$ cat config.mk
export PLATFORM = asap7
export DESIGN_NAME = rocketcpu_wb_initiator
export DESIGN_NICKNAME = d
export VERILOG_FILES = /design/src/rtl/rocketcpu_wb_pkg.sv /design/src/rtl/rocketcpu_wb_timeout.sv /design/src/rtl/rocketcpu_wb_initiator.sv
export SDC_FILE = /design/constraint.sdc
export NUM_CORES = 1
export LEC_CHECK = 0
export BUFFER_PORTS_ARGS = -buffer_cell BUFx2_ASAP7_75t_R
export CAP_MARGIN = 10
export CORE_ASPECT_RATIO = 1.25
export CORE_MARGIN = 2.5
export CORE_UTILIZATION = 35
export CORNER = TC
export CTS_CLUSTER_SIZE = 30
export DETAILED_ROUTE_END_ITERATION = 12
export GPL_TIMING_DRIVEN = 0
export PLACE_DENSITY_LB_ADDON = 0.3
export SETUP_SLACK_MARGIN = 30.0
export SKIP_LAST_GASP = 1
export SLEW_MARGIN = 0
export SYNTH_ARGS = -nofsm -noshare
export SYNTH_HDL_FRONTEND = slang
export SYNTH_SLANG_ARGS = --single-unit
$ cat constraint.sdc
# times in ps, capacitances in fF
create_clock -name i_wb_clk -period 360 [get_ports i_wb_clk]
set_input_delay 54 -clock i_wb_clk [delete_from_list [all_inputs] [get_ports i_wb_clk]]
set_output_delay 54 -clock i_wb_clk [all_outputs]
set_load 5 [all_outputs]
$ cat src/rtl/rocketcpu_wb_pkg.sv
// Shared types and constants for the Wishbone command initiator and its benches.
package rocketcpu_wb_pkg;

    typedef enum logic [1:0] {
        ST_IDLE = 2'd0,
        ST_BUS  = 2'd1,
        ST_RESP = 2'd2
    } wb_state_e;

    localparam int          TIMEOUT_DEFAULT  = 256;
    localparam int          CNT_W            = 16;
    localparam logic [31:0] ERR_DATA_DEFAULT = 32'hDEAD_BEEF;
    localparam logic [31:0] AUDIO_BASE       = 32'h1000_0000;

endpackage

$ cat src/rtl/rocketcpu_wb_timeout.sv
// Saturating 16-bit bus-cycle counter; expired flags the last permitted cycle of a Wishbone cycle.
module rocketcpu_wb_timeout
    import rocketcpu_wb_pkg::*;
#(
    parameter int TIMEOUT = TIMEOUT_DEFAULT
) (
    input  logic i_wb_clk,
    input  logic i_wb_rst_n,
    input  logic i_clear,
    input  logic i_enable,
    output logic o_expired
);

    localparam logic [CNT_W-1:0] LIMIT   = CNT_W'(TIMEOUT - 1);
    localparam logic [CNT_W-1:0] CNT_MAX = '1;

    logic [CNT_W-1:0] cnt_q;
    logic [CNT_W-1:0] cnt_d;

    always_comb begin
        cnt_d = cnt_q;
        if (i_clear) begin
            cnt_d = '0;
        end else if (i_enable && (cnt_q != CNT_MAX)) begin
            cnt_d = cnt_q + 1'b1;
        end
    end

    always_ff @(posedge i_wb_clk or negedge i_wb_rst_n) begin
        if (!i_wb_rst_n) begin
            cnt_q <= '0;
        end else begin
            cnt_q <= cnt_d;
        end
    end

    // Counter holds the index of the current BUS cycle, so LIMIT marks cycle number TIMEOUT.
    assign o_expired = (cnt_q >= LIMIT);

endmodule

$ cat src/rtl/rocketcpu_wb_initiator.sv
// Single-outstanding Wishbone classic initiator: valid/ready command in, valid/ready response out.
module rocketcpu_wb_initiator
    import rocketcpu_wb_pkg::*;
#(
    parameter int          TIMEOUT  = TIMEOUT_DEFAULT,
    parameter logic [31:0] ERR_DATA = ERR_DATA_DEFAULT
) (
    input  logic        i_wb_clk,
    input  logic        i_wb_rst_n,
    input  logic        i_cmd_valid,
    output logic        o_cmd_ready,
    input  logic        i_cmd_we,
    input  logic [31:0] i_cmd_adr,
    input  logic [31:0] i_cmd_dat,
    input  logic [3:0]  i_cmd_sel,
    output logic        o_rsp_valid,
    input  logic        i_rsp_ready,
    output logic [31:0] o_rsp_dat,
    output logic        o_rsp_err,
    output logic        o_wb_cyc,
    output logic        o_wb_stb,
    output logic        o_wb_we,
    output logic [31:0] o_wb_adr,
    output logic [31:0] o_wb_dat,
    output logic [3:0]  o_wb_sel,
    input  logic [31:0] i_wb_rdt,
    input  logic        i_wb_ack
);

    wb_state_e   state_q, state_d;
    logic        cyc_q, cyc_d;
    logic        cmd_ready_q, cmd_ready_d;
    logic        rsp_valid_q, rsp_valid_d;
    logic [31:0] rsp_dat_q, rsp_dat_d;
    logic        rsp_err_q, rsp_err_d;
    logic        we_q, we_d;
    logic [31:0] adr_q, adr_d;
    logic [31:0] dat_q, dat_d;
    logic [3:0]  sel_q, sel_d;

    logic        tmr_clear;
    logic        tmr_enable;
    logic        tmr_expired;

    rocketcpu_wb_timeout #(
        .TIMEOUT (TIMEOUT)
    ) u_timeout (
        .i_wb_clk   (i_wb_clk),
        .i_wb_rst_n (i_wb_rst_n),
        .i_clear    (tmr_clear),
        .i_enable   (tmr_enable),
        .o_expired  (tmr_expired)
    );

    always_comb begin
        state_d     = state_q;
        cyc_d       = cyc_q;
        cmd_ready_d = cmd_ready_q;
        rsp_valid_d = rsp_valid_q;
        rsp_dat_d   = rsp_dat_q;
        rsp_err_d   = rsp_err_q;
        we_d        = we_q;
        adr_d       = adr_q;
        dat_d       = dat_q;
        sel_d       = sel_q;
        tmr_clear   = 1'b0;
        tmr_enable  = 1'b0;

        unique case (state_q)
            ST_IDLE: begin
                if (i_cmd_valid) begin
                    we_d        = i_cmd_we;
                    adr_d       = i_cmd_adr;
                    dat_d       = i_cmd_dat;
                    sel_d       = i_cmd_sel;
                    tmr_clear   = 1'b1;
                    cyc_d       = 1'b1;
                    cmd_ready_d = 1'b0;
                    state_d     = ST_BUS;
                end
            end
            ST_BUS: begin
                tmr_enable = 1'b1;
                // Ack is checked first so a same-cycle ack beats the timeout.
                if (i_wb_ack) begin
                    rsp_dat_d   = we_q ? 32'h0 : i_wb_rdt;
                    rsp_err_d   = 1'b0;
                    cyc_d       = 1'b0;
                    rsp_valid_d = 1'b1;
                    state_d     = ST_RESP;
                end else if (tmr_expired) begin
                    rsp_dat_d   = we_q ? 32'h0 : ERR_DATA;
                    rsp_err_d   = 1'b1;
                    cyc_d       = 1'b0;
                    rsp_valid_d = 1'b1;
                    state_d     = ST_RESP;
                end
            end
            ST_RESP: begin
                if (i_rsp_ready) begin
                    rsp_valid_d = 1'b0;
                    cmd_ready_d = 1'b1;
                    state_d     = ST_IDLE;
                end
            end
            default: begin
                state_d     = ST_IDLE;
                cyc_d       = 1'b0;
                rsp_valid_d = 1'b0;
                cmd_ready_d = 1'b1;
            end
        endcase
    end

    always_ff @(posedge i_wb_clk or negedge i_wb_rst_n) begin
        if (!i_wb_rst_n) begin
            state_q     <= ST_IDLE;
            cyc_q       <= 1'b0;
            cmd_ready_q <= 1'b1;
            rsp_valid_q <= 1'b0;
            rsp_dat_q   <= '0;
            rsp_err_q   <= 1'b0;
            we_q        <= 1'b0;
            adr_q       <= '0;
            dat_q       <= '0;
            sel_q       <= '0;
        end else begin
            state_q     <= state_d;
            cyc_q       <= cyc_d;
            cmd_ready_q <= cmd_ready_d;
            rsp_valid_q <= rsp_valid_d;
            rsp_dat_q   <= rsp_dat_d;
            rsp_err_q   <= rsp_err_d;
            we_q        <= we_d;
            adr_q       <= adr_d;
            dat_q       <= dat_d;
            sel_q       <= sel_d;
        end
    end

    assign o_cmd_ready = cmd_ready_q;
    assign o_rsp_valid = rsp_valid_q;
    assign o_rsp_dat   = rsp_dat_q;
    assign o_rsp_err   = rsp_err_q;
    assign o_wb_cyc    = cyc_q;
    assign o_wb_stb    = cyc_q;
    assign o_wb_we     = we_q;
    assign o_wb_adr    = adr_q;
    assign o_wb_dat    = dat_q;
    assign o_wb_sel    = sel_q;

endmodule

==> load_flow_metrics.sql, run 1 <==
INSERT INTO impl_metrics (metric_group, metric, value, unit) VALUES
('clock_tree', 'cts_buffer_depth', '2', ''),
('floorplan', 'die_area', '414', 'um2'),
('logic_synthesis', 'synth-xor-area-share', '0.586', '%'),
('clock_tree', 'clk_pin_slew_worst_paths', '16', 'ps'),
('final_layout', 'nets', '1061', ''),
('logic_synthesis', 'netlist.top_cell.by_area', 'DFFASRHQNx1_ASAP7_75t_R', ''),
('sta', 'timing.slew.headroom', '69.0', '%'),
('sta', 'max_freq', '3210', 'MHz'),
('floorplan', 'die_width', '18.7', 'um'),
('worst_hold_path', 'classification_of_the_worst_slack_hold_path', 'input pin to flip-flop', ''),
('logic_synthesis', 'synth-seq-cells', '123', ''),
('sta', 'fin_worst_hold_slack', '5.74', 'ps'),
('setup_path', 'crit_path_max_incr_delay', '74', 'ps'),
('logic_synthesis', 'mappedNetlistArea', '82.2', 'um2'),
('final_layout', 'area_growth_synth_to_finish', '40.6', '%'),
('logic_synthesis', 'postSynthCellCount', '561', ''),
('clock_tree', 'numCtsBuffers', '17', ''),
('route', 'via_per_inst', '5.76', ''),
('logic_synthesis', 'syn_area_per_cell', '0.146', 'um2'),
('sta', 'timing.final.setup_violations', '0', ''),
('floorplan', 'dieHeight', '22.1', 'um'),
('sta', 'fin_tns_setup', '0', 'ps'),
('logic_synthesis', 'yosys_warnings', '1', ''),
('clock_tree', 'cts_htree_levels', '4', ''),
('power_and_ir_drop', 'power.density', '19900', 'nW/um2'),
('setup_path', 'timing.critical_path.cells', 'OR4x1 > OR5x1 > OR4x1 > XOR2x2 > AND2x4', ''),
('sta', 'timing_hold_violations_final', '0', ''),
('setup_path', 'data_arrival_time_at_the_worst_slack_endpoint', '377', 'ps'),
('route', 'detail_route.wl_per_cell', '2.04', 'um'),
('route', 'drtPass1Iterations', '4', ''),
('floorplan', 'io_pins', '212', ''),
('setup_path', 'type_of_the_setup_path_with_the_least_slack', 'flip-flop to flip-flop', ''),
('grt', 'grt.overflow.total', '0', ''),
('setup_path', 'crit_path_end_kind', 'flip-flop', ''),
('logic_synthesis', 'top_area_cells_in_the_synthesized_netlist', 'DFFASRHQNx1_ASAP7_75t_R, AO21x1_ASAP7_75t_R, AND2x2_ASAP7_75t_R', ''),
('final_layout', 'proportion_of_layout_cells_with_a_drive_suffix_above_1', '46.9', '%'),
('clock_tree', 'clockRootBuffer', 'BUFx4_ASAP7_75t_R', ''),
('floorplan', 'floorplan.rows', '62', ''),
('placed_design', 'port-buffer-count', '211', ''),
('sta', 'rsz0062_at_grt', 'false', ''),
('sta', 'final.setup.worst_slack', '48.2', 'ps'),
('outcome', 'outcome', 'finished, final reports clean', ''),
('grt', 'grt_usage', '6.48', '%'),
('setup_path', 'critical-path-top-cell-by-count', 'OR4x1_ASAP7_75t_R', ''),
('route', 'wl_final', '2230', 'um'),
('clock_tree', 'worst_skew_pair.late_latency', '85', 'ps'),
('grt', 'grt_first_pass_wirelength', '3300', 'um'),
('floorplan', 'placeableCoreArea', '229', 'um2'),
('final_layout', 'most_frequent_standard_cell_in_the_layout_excluding_fill_and_tap_cells', 'BUFx2_ASAP7_75t_R', ''),
('logic_synthesis', 'seq_area_frac_synth', '56.7', '%'),
('setup_path', 'timing.critical_path.slowest_stage_cell', 'DFFASRHQNx1_ASAP7_75t_R', ''),
('route', 'postRouteAntennaNets', '0', ''),
('placed_design', 'dp_hpwl', '1730', 'um'),
('final_layout', 'antennaDiodeCount', '0', ''),
('logic_synthesis', 'largest_family_of_logic_cells_by_synthesized_area', 'compound AO/OA/AOI/OAI gates', ''),
('sta', 'maxSlewViolCount', '0', ''),
('floorplan', 'start_util', '35.9', '%'),
('sta', 'fin_skew', '6.45', 'ps'),
('grt', 'first_global_vias', '5855', ''),
('final_layout', 'nFillCells', '1243', ''),
('setup_path', 'worst_ep_required_time', '425', 'ps'),
('logic_synthesis', 'synth_simple_gate_area_share', '15.8', '%'),
('route', 'via_count', '6290', ''),
('logic_synthesis', 'synth.distinct_cells', '32', ''),
('logic_synthesis', 'yosys.area_share.adder', '0', '%'),
('placed_design', 'finalWeightedCongestion', '0.543', ''),
('route', 'drcViolationCount', '0', ''),
('setup_path', 'startpoint_type', 'flip-flop', ''),
('sta', 'tightestPinTransition', '99.3', 'ps'),
('setup_path', 'crit_fanout', '4', ''),
('placed_design', 'placement.setup.worst_slack', '55.5', 'ps');
cell families (layout without fill, tap and decap cells):
kind of cell | count (synthesis) | count (layout)
AO/OA/AOI/OAI | 149 | 149
other | 1 | 123
buffers and inverters | 143 | 428
XOR/XNOR | 3 | 3
AND/OR/NAND/NOR | 142 | 142
flip-flops | 123 | 123
per-layer routing:
layer	global-route usage, %	wire length [um]	share of wire, %	vias to the layer above
M1	-	-	-	2421
M2	12.6	765	34	3349
M3	11.2	928	42	376
M4	5.14	338	15	144
M5	3.56	196	8.8	0
M6	0	0	0	0
M7	0	0	0	-
where the power goes:
| group | leakage, nW | switching (mW) | internal, mW |
|---|---|---|---|
| Clock | 7.44 | 0.182 | 0.255 |
| Combinational | 52.9 | 0.684 | 0.465 |
| Sequential | 20.9 | 0.0746 | 0.639 |
registers in the layout (all words and copies together) (netlist names):
name	flops
o_rsp_err	1
o_rsp_valid	1
state_q	2
o_cmd_ready	1
o_wb_cyc	1
o_wb_sel	4
u_timeout.cnt_q	16
o_wb_we	1
o_wb_adr	32
o_wb_dat	32
o_rsp_dat	32
worst paths after layout:
kind / start / to / slack (ps) / depth (start not counted)
min reg2reg: o_rsp_err / o_rsp_err / 63 / 1
min: i_cmd_adr[6] / o_wb_adr[6] / 6 / 3
max reg2reg: u_timeout.cnt_q[4] / u_timeout.cnt_q[13] / 48 / 5
min in group asynchronous: i_wb_rst_n / o_wb_adr[14] / 8 / 3
max: u_timeout.cnt_q[4] / u_timeout.cnt_q[13] / 48 / 5
max in group asynchronous: i_wb_rst_n / o_wb_dat[11] / 301 / 3
worst max-delay path, delay by kind of cell, from the launching register on:
family	cells	cell delay (ps)
flops	1	74
xor+xnor	1	37
simple gates	4	180
Yosys cell counts (all sizes together):
library cell	count
INV	112
OAI21	7
AO21	78
OR5	2
NAND2	32
XOR2	3
AND2	75
OR2	5
BUF	31
NOR2	1
AOI221	1
OA21	48
NOR3	1
AND4	2
AOI21	2
AND3	11
OR4	6
AO22	8
AO32	1
OR3	7
OA211	2
AOI22	1
DFFASRHQN	123
TIEHI	1
AO221	1
repair_timing:
item	4_1_cts	5_1_grt
setup buffers	0	0
gates resized for setup	0	0
endpoints found under the hold margin	34	18
hold buffers	22	18
area by class of cell:
| type | instances | area, um2 | area share, % |
|---|---|---|---|
| clock inverter | 11 | 0.991 | 0.858 |
| clock buffer | 21 | 4.18 | 3.62 |
| multi-input combinational | 294 | 28.2 | 24.4 |
| inverter | 112 | 4.90 | 4.24 |
| sequential | 123 | 46.6 | 40.4 |
| timing repair buffer | 253 | 19.2 | 16.6 |
| tap | 124 | 3.62 | 3.13 |
| tie | 123 | 5.38 | 4.66 |
| buffer | 31 | 2.45 | 2.12 |
per-stage QoR:
step / instance area [um2] / utilization [%] / total power, mW / instances
floorplan: 87.5 / - / 1.56 / 683
global placement: 107 / 46.6 / 1.87 / 1018
detailed placement: 107 / 47.0 / 1.88 / 1020
CTS: 114 / 49.9 / 2.32 / 1074
global route: 116 / 50.5 / 2.39 / 1092
finish: 116 / 50.5 / 2.30 / 1092
Note: power is estimated with default switching activity, not from simulation.
==> run 2: changes to the inputs <==
SYNTH_HIERARCHICAL = 1   (was default)
SYNTH_MINIMUM_KEEP_SIZE = 0   (was default)
==> run 2 against run 1 <==
Combinational power is 12% higher. Utilization is 0.54 points higher. Non-clock buffer count is 46 higher. Synthesized area is 6.8% higher. Count of clock-buffer cells in the layout is 5 higher. Die area is 5.1% higher. Worst hold slack better by 1.4 ps. Global-route usage is 0.45 points higher. Critical path depth is 3 higher. Setup slack worse by 8.8 ps. Total power is 7.0% higher. Routed wire length is 13% higher.
==> load_flow_metrics.sql, run 2 <==
INSERT INTO impl_metrics (metric_group, metric, value, unit) VALUES
('setup_path', 'timing.reg2reg.setup_slack', '39', 'ps'),
('grt', 'largest_net_degree_at_the_start_of_global_routing', '56', ''),
('outcome', 'outcome', 'finished, final reports clean', ''),
('clock_tree', 'cts_htree_levels', '4', ''),
('sta', 'maxSlewViolCount', '0', ''),
('floorplan', 'die_width', '19.2', 'um'),
('route', 'detail_route.wl_per_cell', '2.20', 'um'),
('final_layout', 'most_frequent_standard_cell_in_the_layout_excluding_fill_and_tap_cells', 'BUFx2_ASAP7_75t_R', ''),
('logic_synthesis', 'seq_area_frac_synth', '53.1', '%'),
('worst_hold_path', 'classification_of_the_worst_slack_hold_path', 'input pin to flip-flop', ''),
('final_layout', 'nets', '1118', ''),
('logic_synthesis', 'postSynthCellCount', '579', ''),
('sta', 'timing.final.setup_violations', '0', ''),
('setup_path', 'worst_r2r_endpoint', 'o_rsp_dat[1]', ''),
('placed_design', 'dpl_cell_area', '113', 'um2'),
('setup_path', 'data_arrival_time_at_the_worst_slack_endpoint', '383', 'ps'),
('route', 'detailroute.wirelength.m3', '1120', 'um'),
('floorplan', 'dieHeight', '22.7', 'um'),
('sta', 'rsz0062_at_grt', 'false', ''),
('logic_synthesis', 'synth-seq-cells', '123', ''),
('logic_synthesis', 'top_area_cells_in_the_synthesized_netlist', 'DFFASRHQNx1_ASAP7_75t_R, AO21x1_ASAP7_75t_R, NOR2x1_ASAP7_75t_R', ''),
('clock_tree', 'clockRootBuffer', 'BUFx4_ASAP7_75t_R', ''),
('grt', 'grt_first_pass_wirelength', '3730', 'um'),
('final_layout', 'proportion_of_layout_cells_with_a_drive_suffix_above_1', '45.2', '%'),
('clock_tree', 'cts_buffer_depth', '2', ''),
('clock_tree', 'clock-sinks', '123', ''),
('floorplan', 'die_area', '435', 'um2'),
('setup_path', 'rr_startpoint', 'u_timeout/cnt_q[2]', ''),
('logic_synthesis', 'synth-main-ff-cell', 'DFFASRHQNx1_ASAP7_75t_R', ''),
('power_and_ir_drop', 'worst_ir_drop_vdd', '0.00506', 'V'),
('run', 'drv_cap', '0', ''),
('route', 'postRouteAntennaNets', '0', ''),
('placed_design', 'port-buffer-count', '211', ''),
('worst_hold_path', 'hold-path-endpoint', 'o_wb_adr[31]', ''),
('placed_design', 'dp_hpwl', '1960', 'um'),
('logic_synthesis', 'synth.distinct_cells', '35', ''),
('final_layout', 'summed_area_of_non_filler_cells_in_the_final_layout', '124', 'um2'),
('logic_synthesis', 'yosys.area.top_type_share', '53.1', '%'),
('sta', 'timing.final.crit_period', '321', 'ps'),
('grt', 'grt.overflow.total', '0', ''),
('final_layout', 'mostFrequentLayoutCells', 'BUFx2_ASAP7_75t_R, DFFASRHQNx1_ASAP7_75t_R, TIEHIx1_ASAP7_75t_R', ''),
('setup_path', 'ff2ff_path_depth', '8', ''),
('placed_design', 'placement.setup.worst_slack', '7.65', 'ps'),
('floorplan', 'placeableCoreArea', '244', 'um2'),
('sta', 'final.setup.worst_slack', '39.4', 'ps'),
('grt', 'first_global_vias', '6401', ''),
('route', 'drtPass1Iterations', '4', ''),
('route', 'm4_wire_length', '289', 'um'),
('clock_tree', 'numCtsBuffers', '17', ''),
('route', 'wl_final', '2530', 'um'),
('clock_tree', 'clk_pin_slew_worst_paths', '15', 'ps'),
('route', 'via_per_inst', '5.91', ''),
('setup_path', 'crit_path_end_kind', 'flip-flop', ''),
('floorplan', 'start_util', '36.0', '%'),
('setup_path', 'startpoint_type', 'flip-flop', ''),
('worst_hold_path', 'worstHoldPathCells', '3', ''),
('setup_path', 'type_of_the_setup_path_with_the_least_slack', 'flip-flop to flip-flop', ''),
('logic_synthesis', 'yosys_warnings', '33', ''),
('setup_path', 'worst_ep_required_time', '423', 'ps'),
('grt', 'grt_usage', '6.94', '%'),
('clock_tree', 'tritoncts', 'built', ''),
('route', 'route.layer.m2.wl', '897', 'um'),
('sta', 'final.period_utilization', '89.1', '%'),
('logic_synthesis', 'synth_async_sr_flop_share', '100', '%'),
('logic_synthesis', 'synthTopCellsByCount', 'DFFASRHQNx1_ASAP7_75t_R, INVx1_ASAP7_75t_R, AO21x1_ASAP7_75t_R', ''),
('logic_synthesis', 'mappedNetlistArea', '87.7', 'um2'),
('floorplan', 'floorplan.rows', '64', ''),
('logic_synthesis', 'netlist.top_cell.by_area', 'DFFASRHQNx1_ASAP7_75t_R', ''),
('route', 'drcViolationCount', '0', ''),
('final_layout', 'antennaDiodeCount', '0', ''),
('logic_synthesis', 'synth.most_common_cell', 'DFFASRHQNx1_ASAP7_75t_R', ''),
('route', 'via_count', '6806', ''),
('setup_path', 'crit_fanout', '10', ''),
('power_and_ir_drop', 'power.density', '19800', 'nW/um2'),
('sta', 'timing_hold_violations_final', '0', ''),
('logic_synthesis', 'syn_area_per_cell', '0.152', 'um2'),
('power_and_ir_drop', 'p_total', '2.46', 'mW'),
('worst_hold_path', 'holdCritStartpoint', 'i_cmd_adr[31]', ''),
('sta', 'fin_skew', '7.22', 'ps'),
('power_and_ir_drop', 'static-leakage-power', '86.1', 'nW'),
('sta', 'tightestPinTransition', '108', 'ps'),
('sta', 'timing.slew.headroom', '66.2', '%'),
('route', 'drt_first_iter_violations', '91', ''),
('placed_design', 'finalWeightedCongestion', '0.552', ''),
('sta', 'max_freq', '3120', 'MHz'),
('floorplan', 'io_pins', '212', ''),
('final_layout', 'area_growth_synth_to_finish', '41.7', '%'),
('clock_tree', 'worst_skew_pair.late_latency', '86', 'ps');
run 2: worst max path at each step:
stage,startpoint,to,slack (ps),depth (start not counted)
global route,state_q[0],u_timeout/cnt_q[13],31,8
CTS,u_timeout/cnt_q[6],o_rsp_dat[1],33,8
floorplan,state_q[0],u_timeout/cnt_q[13],30,8
finish,u_timeout/cnt_q[2],o_rsp_dat[1],39,8
detailed placement,state_q[0],u_timeout/cnt_q[13],8,8
global placement,i_wb_rst_n,o_cmd_ready,-18,1
run 2: routing by layer:
layer,global-route usage (%),part of all wire (%)
M2,13.8,35
M3,13.0,44
M4,3.73,11
M5,3.75,8.8
M6,0,0
M7,0,0
run 2: cells by family (layout without fill, tap and decap cells):
logic type,count (synthesis),count (layout),share of synthesized area [%]
flip-flops,123,123,53.1
AO/OA/AOI/OAI,169,169,22.2
buffers and inverters,153,476,10.1
other,2,123,0.0997
XOR/XNOR,4,4,0.765
AND/OR/NAND/NOR,128,128,13.7
run 2: power by group:
part           switching, mW  total, mW  internal (mW)
Combinational          0.752       1.29          0.536
Clock                  0.158      0.438          0.279
Sequential             0.102      0.735          0.633
Total                   1.01       2.46           1.45
run 2: through the flow:
stage,util (%),std cells,hold slack [ps],TNS [ps]
final,51.0,1151,7.12,0
after global routing,51.0,1151,1.26,0
after CTS,51.0,1150,3.75,0
after detailed placement,46.4,1041,58.9,0
after global placement,46.0,1039,58.1,-17.9
after floorplan,-,700,27.3,0
run 2: area by class of cell:
type                    count  area, um2
clock inverters             4      0.292
repair buffers            293       22.1
tie cells                 123       5.38
inverters                 116       5.09
well taps                 128       3.73
fillers                  1260        119
clock buffers              26       4.88
plain buffers              37       3.91
multi-input cells         301       32.3
flip-flops and latches    123       46.6
run 2: worst max-delay path: stages (launching register included):
cell and delay (ps):
DFFASRHQNx1_ASAP7_75t_R 67, OR4x1_ASAP7_75t_R 45, OR2x4_ASAP7_75t_R 39, NAND2x2_ASAP7_75t_R 20, OR2x2_ASAP7_75t_R 23, BUFx3_ASAP7_75t_R 27, BUFx6f_ASAP7_75t_R 28, AO31x2_ASAP7_75t_R 23
OA21x2_ASAP7_75t_R 22
run 2: repair_timing:
item / CTS / global route
resized for setup: 4 / 3
pin swaps: 0 / 1
endpoints found under the setup margin: 27 / 15
gates cloned: 0 / 0
hold endpoints to repair: 107 / 0
setup buffers: 6 / 1
hold buffers: 73 / 0
==> run 3: changes to the inputs <==
CAP_MARGIN = 5   (was 10)
CELL_PAD_IN_SITES_DETAIL_PLACEMENT = 1   (was default)
CELL_PAD_IN_SITES_GLOBAL_PLACEMENT = 1   (was default)
CORE_MARGIN = default   (was 2.5)
==> run 3 against run 2 <==
Setup slack got worse by 2.6 ps. Maximum frequency fell by 0.79%. Sequential power about the same. Clock power rose by 1%. Critical path depth did not move. Total power about the same. Sequential cell count is the same. Utilization is 0.66 points lower. Non-clock buffer count stayed put. First-iteration DRC count grew 53%. Routed wire length is 10% lower. Largest power group unchanged.
==> load_flow_metrics.sql, run 3 (synthesis results as in run 2) <==
INSERT INTO impl_metrics (metric_group, metric, value, unit) VALUES
('outcome', 'outcome', 'finished, final reports clean', ''),
('final_layout', 'antennaDiodeCount', '0', ''),
('power_and_ir_drop', 'p_int', '1.44', 'mW'),
('route', 'route.layer.m2.wl', '847', 'um'),
('route', 'via_count', '6900', ''),
('route', 'postRouteAntennaNets', '0', ''),
('clock_tree', 'worst_skew_pair.late_latency', '83', 'ps'),
('floorplan', 'dieHeight', '19.7', 'um'),
('route', 'drtPass1Iterations', '3', ''),
('clock_tree', 'numCtsBuffers', '17', ''),
('power_and_ir_drop', 'net_switching_share_of_the_total_power', '41.4', '%'),
('power_and_ir_drop', 'switching_power', '1.02', 'mW'),
('final_layout', 'proportion_of_layout_cells_with_a_drive_suffix_above_1', '45.3', '%'),
('sta', 'final.period_utilization', '89.8', '%'),
('route', 'drt_first_iter_violations', '139', ''),
('route', 'm4_wire_length', '215', 'um'),
('placed_design', 'dpl_cell_area', '113', 'um2'),
('sta', 'tightestPinTransition', '91.0', 'ps'),
('final_layout', 'most_frequent_standard_cell_in_the_layout_excluding_fill_and_tap_cells', 'BUFx2_ASAP7_75t_R', ''),
('route', 'detailroute.wirelength.m3', '1110', 'um'),
('power_and_ir_drop', 'power.share.combinational', '52.0', '%'),
('setup_path', 'crit_fanout', '10', ''),
('clock_tree', 'cts_htree_levels', '4', ''),
('clock_tree', 'clockRootBuffer', 'BUFx4_ASAP7_75t_R', ''),
('placed_design', 'dp_hpwl', '1650', 'um'),
('grt', 'grt_usage', '8.81', '%'),
('final_layout', 'summed_area_of_non_filler_cells_in_the_final_layout', '125', 'um2'),
('sta', 'timing.slew.headroom', '71.6', '%'),
('placed_design', 'port-buffer-count', '211', ''),
('clock_tree', 'clk_pin_slew_worst_paths', '15', 'ps'),
('sta', 'maxSlewViolCount', '0', ''),
('sta', 'rsz0062_at_grt', 'true', ''),
('grt', 'first_global_vias', '6835', ''),
('sta', 'fin_worst_hold_slack', '7.35', 'ps'),
('grt', 'grt.overflow.total', '0', ''),
('setup_path', 'startpoint_type', 'flip-flop', ''),
('setup_path', 'worst_ep_required_time', '424', 'ps'),
('grt', 'largest_net_degree_at_the_start_of_global_routing', '53', ''),
('route', 'drcViolationCount', '0', ''),
('sta', 'fin_skew', '5.29', 'ps'),
('sta', 'max_freq', '3090', 'MHz'),
('final_layout', 'nets', '1118', ''),
('floorplan', 'start_util', '35.5', '%'),
('clock_tree', 'cts_buffer_depth', '2', ''),
('grt', 'grt_first_pass_wirelength', '3570', 'um'),
('power_and_ir_drop', 'power.density', '19700', 'nW/um2'),
('placed_design', 'finalWeightedCongestion', '0.541', ''),
('power_and_ir_drop', 'worst_ir_drop_vdd', '0.00492', 'V'),
('route', 'detail_route.wl_per_cell', '1.96', 'um'),
('setup_path', 'type_of_the_setup_path_with_the_least_slack', 'flip-flop to flip-flop', ''),
('setup_path', 'crit_path_end_kind', 'flip-flop', ''),
('final_layout', 'area_growth_synth_to_finish', '42.0', '%'),
('route', 'via_per_inst', '5.97', ''),
('sta', 'timing.final.setup_violations', '0', ''),
('route', 'wl_final', '2270', 'um'),
('clock_tree', 'clock-sinks', '123', ''),
('sta', 'timing_hold_violations_final', '0', ''),
('power_and_ir_drop', 'static-leakage-power', '86.4', 'nW'),
('run', 'drv_cap', '0', ''),
('power_and_ir_drop', 'pwr-share-clk', '18.0', '%'),
('setup_path', 'data_arrival_time_at_the_worst_slack_endpoint', '387', 'ps'),
('floorplan', 'io_pins', '212', ''),
('worst_hold_path', 'classification_of_the_worst_slack_hold_path', 'input pin to flip-flop', ''),
('floorplan', 'placeableCoreArea', '247', 'um2'),
('floorplan', 'die_width', '16.2', 'um'),
('floorplan', 'die_area', '318', 'um2'),
('floorplan', 'floorplan.rows', '65', ''),
('power_and_ir_drop', 'pwr-share-seq', '30.0', '%'),
('clock_tree', 'tritoncts', 'built', ''),
('sta', 'timing.final.crit_period', '323', 'ps'),
('final_layout', 'mostFrequentLayoutCells', 'BUFx2_ASAP7_75t_R, DFFASRHQNx1_ASAP7_75t_R, TIEHIx1_ASAP7_75t_R', '');
run 3: cell type report:
| class | instances | area, um2 |
|---|---|---|
| clock buffers | 25 | 4.65 |
| clock inverters | 7 | 0.627 |
| inverters | 116 | 5.09 |
| well taps | 130 | 3.79 |
| plain buffers | 37 | 3.94 |
| flip-flops and latches | 123 | 46.6 |
| fillers | 1728 | 123 |
| multi-input cells | 301 | 32.3 |
| tie cells | 123 | 5.38 |
| repair buffers | 293 | 22.2 |
run 3: metrics by stage:
stage               power, mW  setup WS [ps]  utilization, %  setup TNS [ps]  std cells
floorplan                1.68           30.1               -               0        700
global placement         1.99          -16.0            45.4           -16.0       1041
detailed placement       2.00           1.71            45.7               0       1043
CTS                      2.47           24.5            50.3               0       1153
global route             2.55           28.8            50.4               0       1155
finish                   2.46           36.8            50.4               0       1155
run 3: path summary, 6_finish.rpt:
| check | from | end | slack [ps] | cells after the start |
|---|---|---|---|---|
| hold / removal | i_cmd_adr[25] | o_wb_adr[25] | 7 | 3 |
| setup / recovery | u_timeout/cnt_q[6] | o_rsp_dat[27] | 37 | 8 |
| setup reg to reg | u_timeout/cnt_q[6] | o_rsp_dat[27] | 37 | 8 |
| min in group asynchronous | i_wb_rst_n | o_wb_adr[4] | 13 | 3 |
| hold reg to reg | o_cmd_ready | o_cmd_ready | 59 | 1 |
| max in group asynchronous | i_wb_rst_n | o_cmd_ready | 241 | 4 |
run 3: timing repair:
action,in CTS,in global routing
gates resized for setup,5,3
setup buffers,5,2
endpoints found under the hold margin,99,0
hold buffers,73,0
pin swaps,0,1
endpoints found under the setup margin,27,22
run 3: critical path, cell delays in order, from the launching register on:
cell and delay [ps]:
DFFASRHQNx1_ASAP7_75t_R 64, OR4x1_ASAP7_75t_R 49, OR2x4_ASAP7_75t_R 41, NAND2x2_ASAP7_75t_R 20, OR2x2_ASAP7_75t_R 23, BUFx3_ASAP7_75t_R 26
BUFx6f_ASAP7_75t_R 27, AO31x2_ASAP7_75t_R 24, OA21x2_ASAP7_75t_R 22
run 3: power by group through the flow:
stage          clock network (mW)  registers (mW)  logic [mW]
2_1_floorplan                   0           0.734       0.951
3_3_place_gp                    0           0.745        1.25
3_5_place_dp                    0           0.746        1.26
4_1_cts                     0.450           0.738        1.28
5_1_grt                     0.463           0.749        1.33
6_report                    0.443           0.738        1.28
run 3: routing by layer:
layer	GRT usage [%]	vias to the layer above	share of wire, %
M6	0	0	0
M1	-	2597	-
M3	17.8	374	49
M5	2.72	4	4.4
M7	0	-	0
M4	3.18	127	9.5
M2	19.5	3798	37
